==> src/rtl/mux_scan_pkg.sv <==
// rtl/mux_scan_pkg.sv - shared state and mode encodings for the N:1 scan selector
package mux_scan_pkg;

  typedef enum logic [1:0] {
    IDLE = 2'd0,
    MAN  = 2'd1,
    SCAN = 2'd2
  } state_t;

  localparam logic MODE_MAN  = 1'b0;
  localparam logic MODE_SCAN = 1'b1;

endpackage

==> src/rtl/scan_ctr.sv <==
// rtl/scan_ctr.sv - dwell and channel counters for auto-scan round-robin
module scan_ctr #(
  parameter int CHANNELS = 4,
  parameter int DWELL    = 4,
  localparam int SW      = $clog2(CHANNELS),
  localparam int DW      = (DWELL > 1) ? $clog2(DWELL) : 1
) (
  input  logic          clk,
  input  logic          rst_n,
  input  logic          clr,
  input  logic          adv_en,
  output logic [SW-1:0] ch,
  output logic          wrap_nxt
);

  // ch/dcnt name the sample that the next scanning edge will emit;
  // wrap_nxt marks that this sample is the first one after a wrap.
  logic [DW-1:0] dcnt;
  logic          dwell_end;
  logic          last_ch;

  assign dwell_end = (dcnt == DW'(DWELL - 1));
  assign last_ch   = (ch == SW'(CHANNELS - 1));

  always_ff @(posedge clk or negedge rst_n) begin
    if (!rst_n) begin
      dcnt     <= '0;
      ch       <= '0;
      wrap_nxt <= 1'b0;
    end else if (clr) begin
      dcnt     <= '0;
      ch       <= '0;
      wrap_nxt <= 1'b0;
    end else if (adv_en) begin
      if (dwell_end) begin
        dcnt     <= '0;
        ch       <= last_ch ? '0 : ch + 1'b1;
        wrap_nxt <= last_ch;
      end else begin
        dcnt     <= dcnt + 1'b1;
        wrap_nxt <= 1'b0;
      end
    end
  end

endmodule

==> src/rtl/mux_scan_n.sv <==
// rtl/mux_scan_n.sv - registered N:1 channel selector with manual and auto-scan modes
module mux_scan_n
  import mux_scan_pkg::*;
#(
  parameter int WIDTH    = 1,
  parameter int CHANNELS = 4,
  parameter int DWELL    = 4,
  localparam int SW      = $clog2(CHANNELS)
) (
  input  logic                      clk,
  input  logic                      rst_n,
  input  logic [CHANNELS*WIDTH-1:0] din,
  input  logic [SW-1:0]             sel,
  input  logic                      mode,
  input  logic                      en,
  output logic [WIDTH-1:0]          dout,
  output logic [SW-1:0]             dout_ch,
  output logic                      dout_vld,
  output logic                      wrap
);

  state_t          state;
  state_t          state_nxt;
  logic [SW-1:0]   scan_ch;
  logic            scan_wrap;
  logic            sel_ok;
  logic            load;
  logic            wrap_d;
  logic [SW-1:0]   ch_pick;
  logic [WIDTH-1:0] data_pick;

  assign sel_ok = (int'(sel) < CHANNELS);

  // Counters stay cleared outside SCAN so every entry restarts at channel 0.
  scan_ctr #(
    .CHANNELS (CHANNELS),
    .DWELL    (DWELL)
  ) u_scan_ctr (
    .clk      (clk),
    .rst_n    (rst_n),
    .clr      (state_nxt != SCAN),
    .adv_en   (state_nxt == SCAN),
    .ch       (scan_ch),
    .wrap_nxt (scan_wrap)
  );

  always_ff @(posedge clk or negedge rst_n) begin
    if (!rst_n) state <= IDLE;
    else        state <= state_nxt;
  end

  always_comb begin
    state_nxt = state;
    load      = 1'b0;
    wrap_d    = 1'b0;
    ch_pick   = dout_ch;
    if (!en)                    state_nxt = IDLE;
    else if (mode == MODE_SCAN) state_nxt = SCAN;
    else                        state_nxt = MAN;
    case (state_nxt)
      MAN: begin
        if (sel_ok) begin
          load    = 1'b1;
          ch_pick = sel;
        end
      end
      SCAN: begin
        load    = 1'b1;
        ch_pick = scan_ch;
        wrap_d  = scan_wrap;
      end
      default: ;
    endcase
  end

  // ch_pick is always in range: out-of-range sel falls back to dout_ch.
  assign data_pick = din[int'(ch_pick)*WIDTH +: WIDTH];

  always_ff @(posedge clk or negedge rst_n) begin
    if (!rst_n) begin
      dout     <= '0;
      dout_ch  <= '0;
      dout_vld <= 1'b0;
      wrap     <= 1'b0;
    end else begin
      dout_vld <= load;
      wrap     <= wrap_d;
      if (load) begin
        dout    <= data_pick;
        dout_ch <= ch_pick;
      end
    end
  end

endmodule
==> config.mk <==
export PLATFORM = asap7
export DESIGN_NAME = mux_scan_n
export DESIGN_NICKNAME = d
export VERILOG_FILES = /design/src/rtl/mux_scan_pkg.sv /design/src/rtl/scan_ctr.sv /design/src/rtl/mux_scan_n.sv
export SDC_FILE = /design/constraint.sdc
export NUM_CORES = 1
export LEC_CHECK = 0
export BUFFER_PORTS_ARGS = -buffer_cell BUFx2_ASAP7_75t_R
export CORE_MARGIN = 0.75
export CORE_UTILIZATION = 45
export CORNER = TC
export CTS_BUF_LIST = BUFx4_ASAP7_75t_R BUFx8_ASAP7_75t_R BUFx16f_ASAP7_75t_R
export DETAILED_ROUTE_END_ITERATION = 7
export PLACE_DENSITY = 0.76
export SYNTH_ARGS = -nofsm -noshare
export SYNTH_HDL_FRONTEND = slang
export SYNTH_SLANG_ARGS = --single-unit
==> constraint.sdc <==
# times in ps, capacitances in fF
create_clock -name clk -period 270 [get_ports clk]
set_clock_uncertainty 10 [all_clocks]
set_input_delay 40.5 -clock clk [delete_from_list [all_inputs] [get_ports clk]]
set_output_delay 40.5 -clock clk [all_outputs]
set_load 5 [all_outputs]
After elaboration in Yosys (flattened, before gate mapping)
Cells that the tools add are included.
- bits in registers: 10
- word-level logic and storage cells: 34
- input port bits: 10
- output and inout port bits: 5
- add/subtract/negate cells: 2
- equal/unequal tests: 5
- multiplexer cells: 15
- reduce and logical (&&, ||, !) cells: 4
- shifts and indexed selects: 1
- operators with widths (kind ; count):
    $mux 2 ; 9
    $eq 2x2->1 const B ; 3
    $mux 1 ; 5
    $add 2x1->2 const B ; 2
    $pmux 2 s2 ; 1
    $reduce_bool 2->1 ; 2
    $shiftx 4x3->1 ; 1
    $eq 2x1->1 const B ; 1
    $ne 2x2->1 const B ; 1
    $reduce_and 2->1 ; 1
    $reduce_or 2->1 ; 1

Longest topological paths before layout
- depth in word-level cells: 5
- mapped depth: 6
- depth with buffers taken out: 5

Cells and area by module
From an unflattened synthesis, not the netlist that was laid out.
- cells, all modules: 58
- area, all modules: 8.077 um^2
- modules (own cells, without submodules) (module ; instances ; area each (um^2) ; sequential area each (um^2) ; cells each):
    mux_scan_n ; 1 ; 4.184 ; 1.895 ; 33
    scan_ctr ; 1 ; 3.893 ; 1.895 ; 25

Worst setup path after synthesis
No wires, ideal clock.
- kind: register to register
- start point: register u_scan_ctr.ch[1]
- end point: register dout
- data required time: 241.0 ps
- slack: 54.8 ps
- buffers on the path: 0
- cell stages (with the launch flop): 6
- library setup time: 19.0 ps
- period minus slack after synthesis: 215.2 ps
- data arrival time: 186.2 ps
- path through: DFFASRHQNx1 AND2x4 OR3x1 OAI21x1 OA211x2 OA31x2
- longest elaborated chain between the ends: 2
- ends and longest elaborated chain (item ; RTL line ; source):
    start, declared ; scan_ctr.sv:12 ; output logic [SW-1:0] ch,
    start signal, assigned ; scan_ctr.sv:37 ; ch <= last_ch ? '0 : ch + 1'b1;
    $pmux 2 s2 ; mux_scan_n.sv:60 ; case (state_nxt)
    $shiftx 4x3->1 ; mux_scan_n.sv:77 ; assign data_pick = din[int'(ch_pick)*WIDTH +: WIDTH];
    end signal, assigned ; mux_scan_n.sv:89 ; dout <= data_pick;
    end, declared ; mux_scan_n.sv:16 ; output logic [WIDTH-1:0] dout,
Every way passes these cells.
A chain may end at the register's enable or synchronous reset.

Worst setup path in the final report
Ends and elaborated chain as after synthesis.

==> results.yml <==
die:
  num_io_pins: 15
  die_area_sq_um: 31.4
  initial_core_util_pct: 49.4
  rows: 14
  die_w_microns: 5.60
  core-area_sq_um: 15.3
  dieHeight_microns: 5.60
worst_setup_path:
  cp_max_fo: 3
  start_kind: "register"
  critical_path.top_delay_family: "flip-flops"
  cpPeakStageDelay_ps: 70
  path_cells: "AND2x4 -> OR3x1 -> OAI21x1 -> OA211x2 -> OA31x2"
  cp.required_ps: 291
  critical_path_class: "register to register"
  worstPathArrival_ps: 243
  slowest_stage: "DFFASRHQNx1"
  path_buf_inv: 0
  end_kind: "register"
timing:
  final.min_clock_period_ps: 222
  slew_viol_final: 0
  fmax_mhz: 4510
  tightestPinTransition_ps: 47.2
  finalCritPeriodShare_pct: 82.2
  setup_slack_ps: 48.0
  tns_ps: 0
  rsz0062_at_grt: "no"
  slew_headroom_pct: 85.2
  whs_ps: 10.5
  hold_viol_final: 0
  setup_violations: 0
global_routing:
  track_usage_pct: 5.67
  grt_pass1_wl_microns: 205
  overflow: 0
  grt_pass1_vias: 547
  grt_max_degree: 11
route:
  dr.pass1.iters: 2
  totalWireLength_microns: 115
  vias: 492
  drtIter0Drc: 2
  wire_per_inst_microns: 1.07
  ant_nets: 0
  drcViolationCount: 0
  vias_per_cell: 4.60
clocking:
  cts_post_setup_buffers_inserted: 0
  cts.sinks: 10
  cts.reportedPaths.clkPinSlew_ps: 16
  clk_latency_ps: 48
  clock-root-buffer: "BUFx4"
  post_cts_resized: 0
  clockBufferDepth: 2
  cts_tree: "done"
  numCtsBuffers: 3
  h-tree-depth: 1
cells_and_area:
  fin_area_sq_um: 10.2
  antennaDiodeCount: 0
  area.growth.synth_to_final_pct: 35.3
  nNetsFinal: 90
  nFillCells: 82
  drive_gt1_share_pct: 43.0
job:
  cap_violations: 0
synth:
  synth.largest_area_cell: "DFFASRHQNx1"
  ys_async_sr_fraction_pct: 100
  yosysSeqAreaShare_pct: 50.1
  ys.flop_type: "DFFASRHQNx1"
  yosys_warnings: 1
  yosysTopAreaCellShare_pct: 50.1
  ys_types: 18
  synth_area_sq_um: 7.57
  yosys-top-cells-area: "DFFASRHQNx1 (50%), INVx1 (4.6%), NAND2x1 (4.6%)"
  yosys-top-cells-count: "DFFASRHQNx1 (10), INVx1 (8), NAND2x1 (4), NOR2x1 (4), OR3x1 (4)"
  syn_area_per_cell_sq_um: 0.148
  netlist_instances: 51
  synth.most_common_cell: "DFFASRHQNx1"
  synth-seq-cells: 10
placed_design:
  hpwl_microns: 90.9
  dpl_cell_area_sq_um: 9.54
  port_buffers: 14
  routabilityCongestion: 0.519
  pre_cts_ws_ps: 48.5
power_and_ir_drop:
  ir_drop_uv: 2420
  p_per_area_mw_per_mm2: 9680
  power.leakage_nw: 6.47
  power_uw: 99.0
worst_hold_path:
  hold_path.class: "input pin to async pin"
outcome:
  status: "finished clean"
routing by layer:
layer  GRT usage (%)  wire length (microns)
M2              9.63                     37
M3              11.9                     60
M4              3.38                     12
M5              3.06                      4
M6                 0                      0
M7                 0                      0
state kept, by name, indices dropped and copies added (netlist names):
name                 cells
dout                     1
dout_ch                  2
dout_vld                 1
u_scan_ctr.ch            2
u_scan_ctr.dcnt          2
u_scan_ctr.wrap_nxt      1
wrap                     1
logic make-up after synthesis:
| group | count (synthesis) | synth area share [%] |
|---|---|---|
| and+or+nand+nor | 19 | 23.1 |
| buffers and inverters | 11 | 8.86 |
| DFF | 10 | 50.1 |
| AOI/OAI and AO/OA | 8 | 13.1 |
| xor gates and xnor gates | 2 | 4.24 |
| other | 1 | 0.578 |
worst paths after layout:
kind / from / to / slack, ps / depth (start not counted)
max in group asynchronous: rst_n / u_scan_ctr.dcnt[1] / 224 / 3
min in group clk: mode / u_scan_ctr.dcnt[0] / 13 / 2
max: u_scan_ctr.ch[1] / dout / 48 / 5
min reg2reg: u_scan_ctr.wrap_nxt / wrap / 44 / 1
min: rst_n / dout_ch[1] / 10 / 3
max reg2reg: u_scan_ctr.ch[1] / dout / 48 / 5
tightest hold or removal path, stage by stage:
cell	delay (ps)
BUFx2	13
BUFx2	15
BUFx2	30
power breakdown:
part	total, mW	switching (mW)	internal, mW
clock network	0.0480	0.0158	0.0322
registers	0.0325	0.00142	0.0311
logic	0.0185	0.0103	0.00820
total	0.0990	0.0275	0.0715
cell type report:
type | instances | area (sq um) | share of cell area [%]
sequential | 10 | 3.79 | 37.0
clock buffer | 4 | 0.481 | 4.70
multi-input combinational | 29 | 3.06 | 29.9
tap | 28 | 0.816 | 7.98
inverter | 9 | 0.408 | 3.99
timing repair buffer | 17 | 1.24 | 12.1
tie | 10 | 0.437 | 4.27
what timing repair did:
action | in CTS | in global routing
endpoints found under the hold margin | 11 | 0
hold buffers | 3 | 0
setup endpoints to repair | 0 | 0
through the flow:
step / util [%] / instances
finish: 66.9 / 107
global placement: 62.3 / 100
floorplan: - / 60
detailed placement: 62.3 / 100
global route: 66.9 / 107
CTS: 66.9 / 107
cell usage in the layout, fill, tap and decap left out, drive strengths merged:
cell | netlist | routed
DFFASRHQN | 10 | 10
INV | 9 | 9
OAI21 | 2 | 2
BUF | 2 | 21
OR3 | 4 | 4
NAND2 | 4 | 4
OA211 | 2 | 2
TIEHI | 1 | 10
AND3 | 3 | 3
AND4 | 1 | 1
AND2 | 3 | 3
NOR2 | 4 | 4
OA31 | 1 | 1
XNOR2 | 2 | 2
OA21 | 3 | 3
No activity file was read; power rests on OpenSTA's default activity.
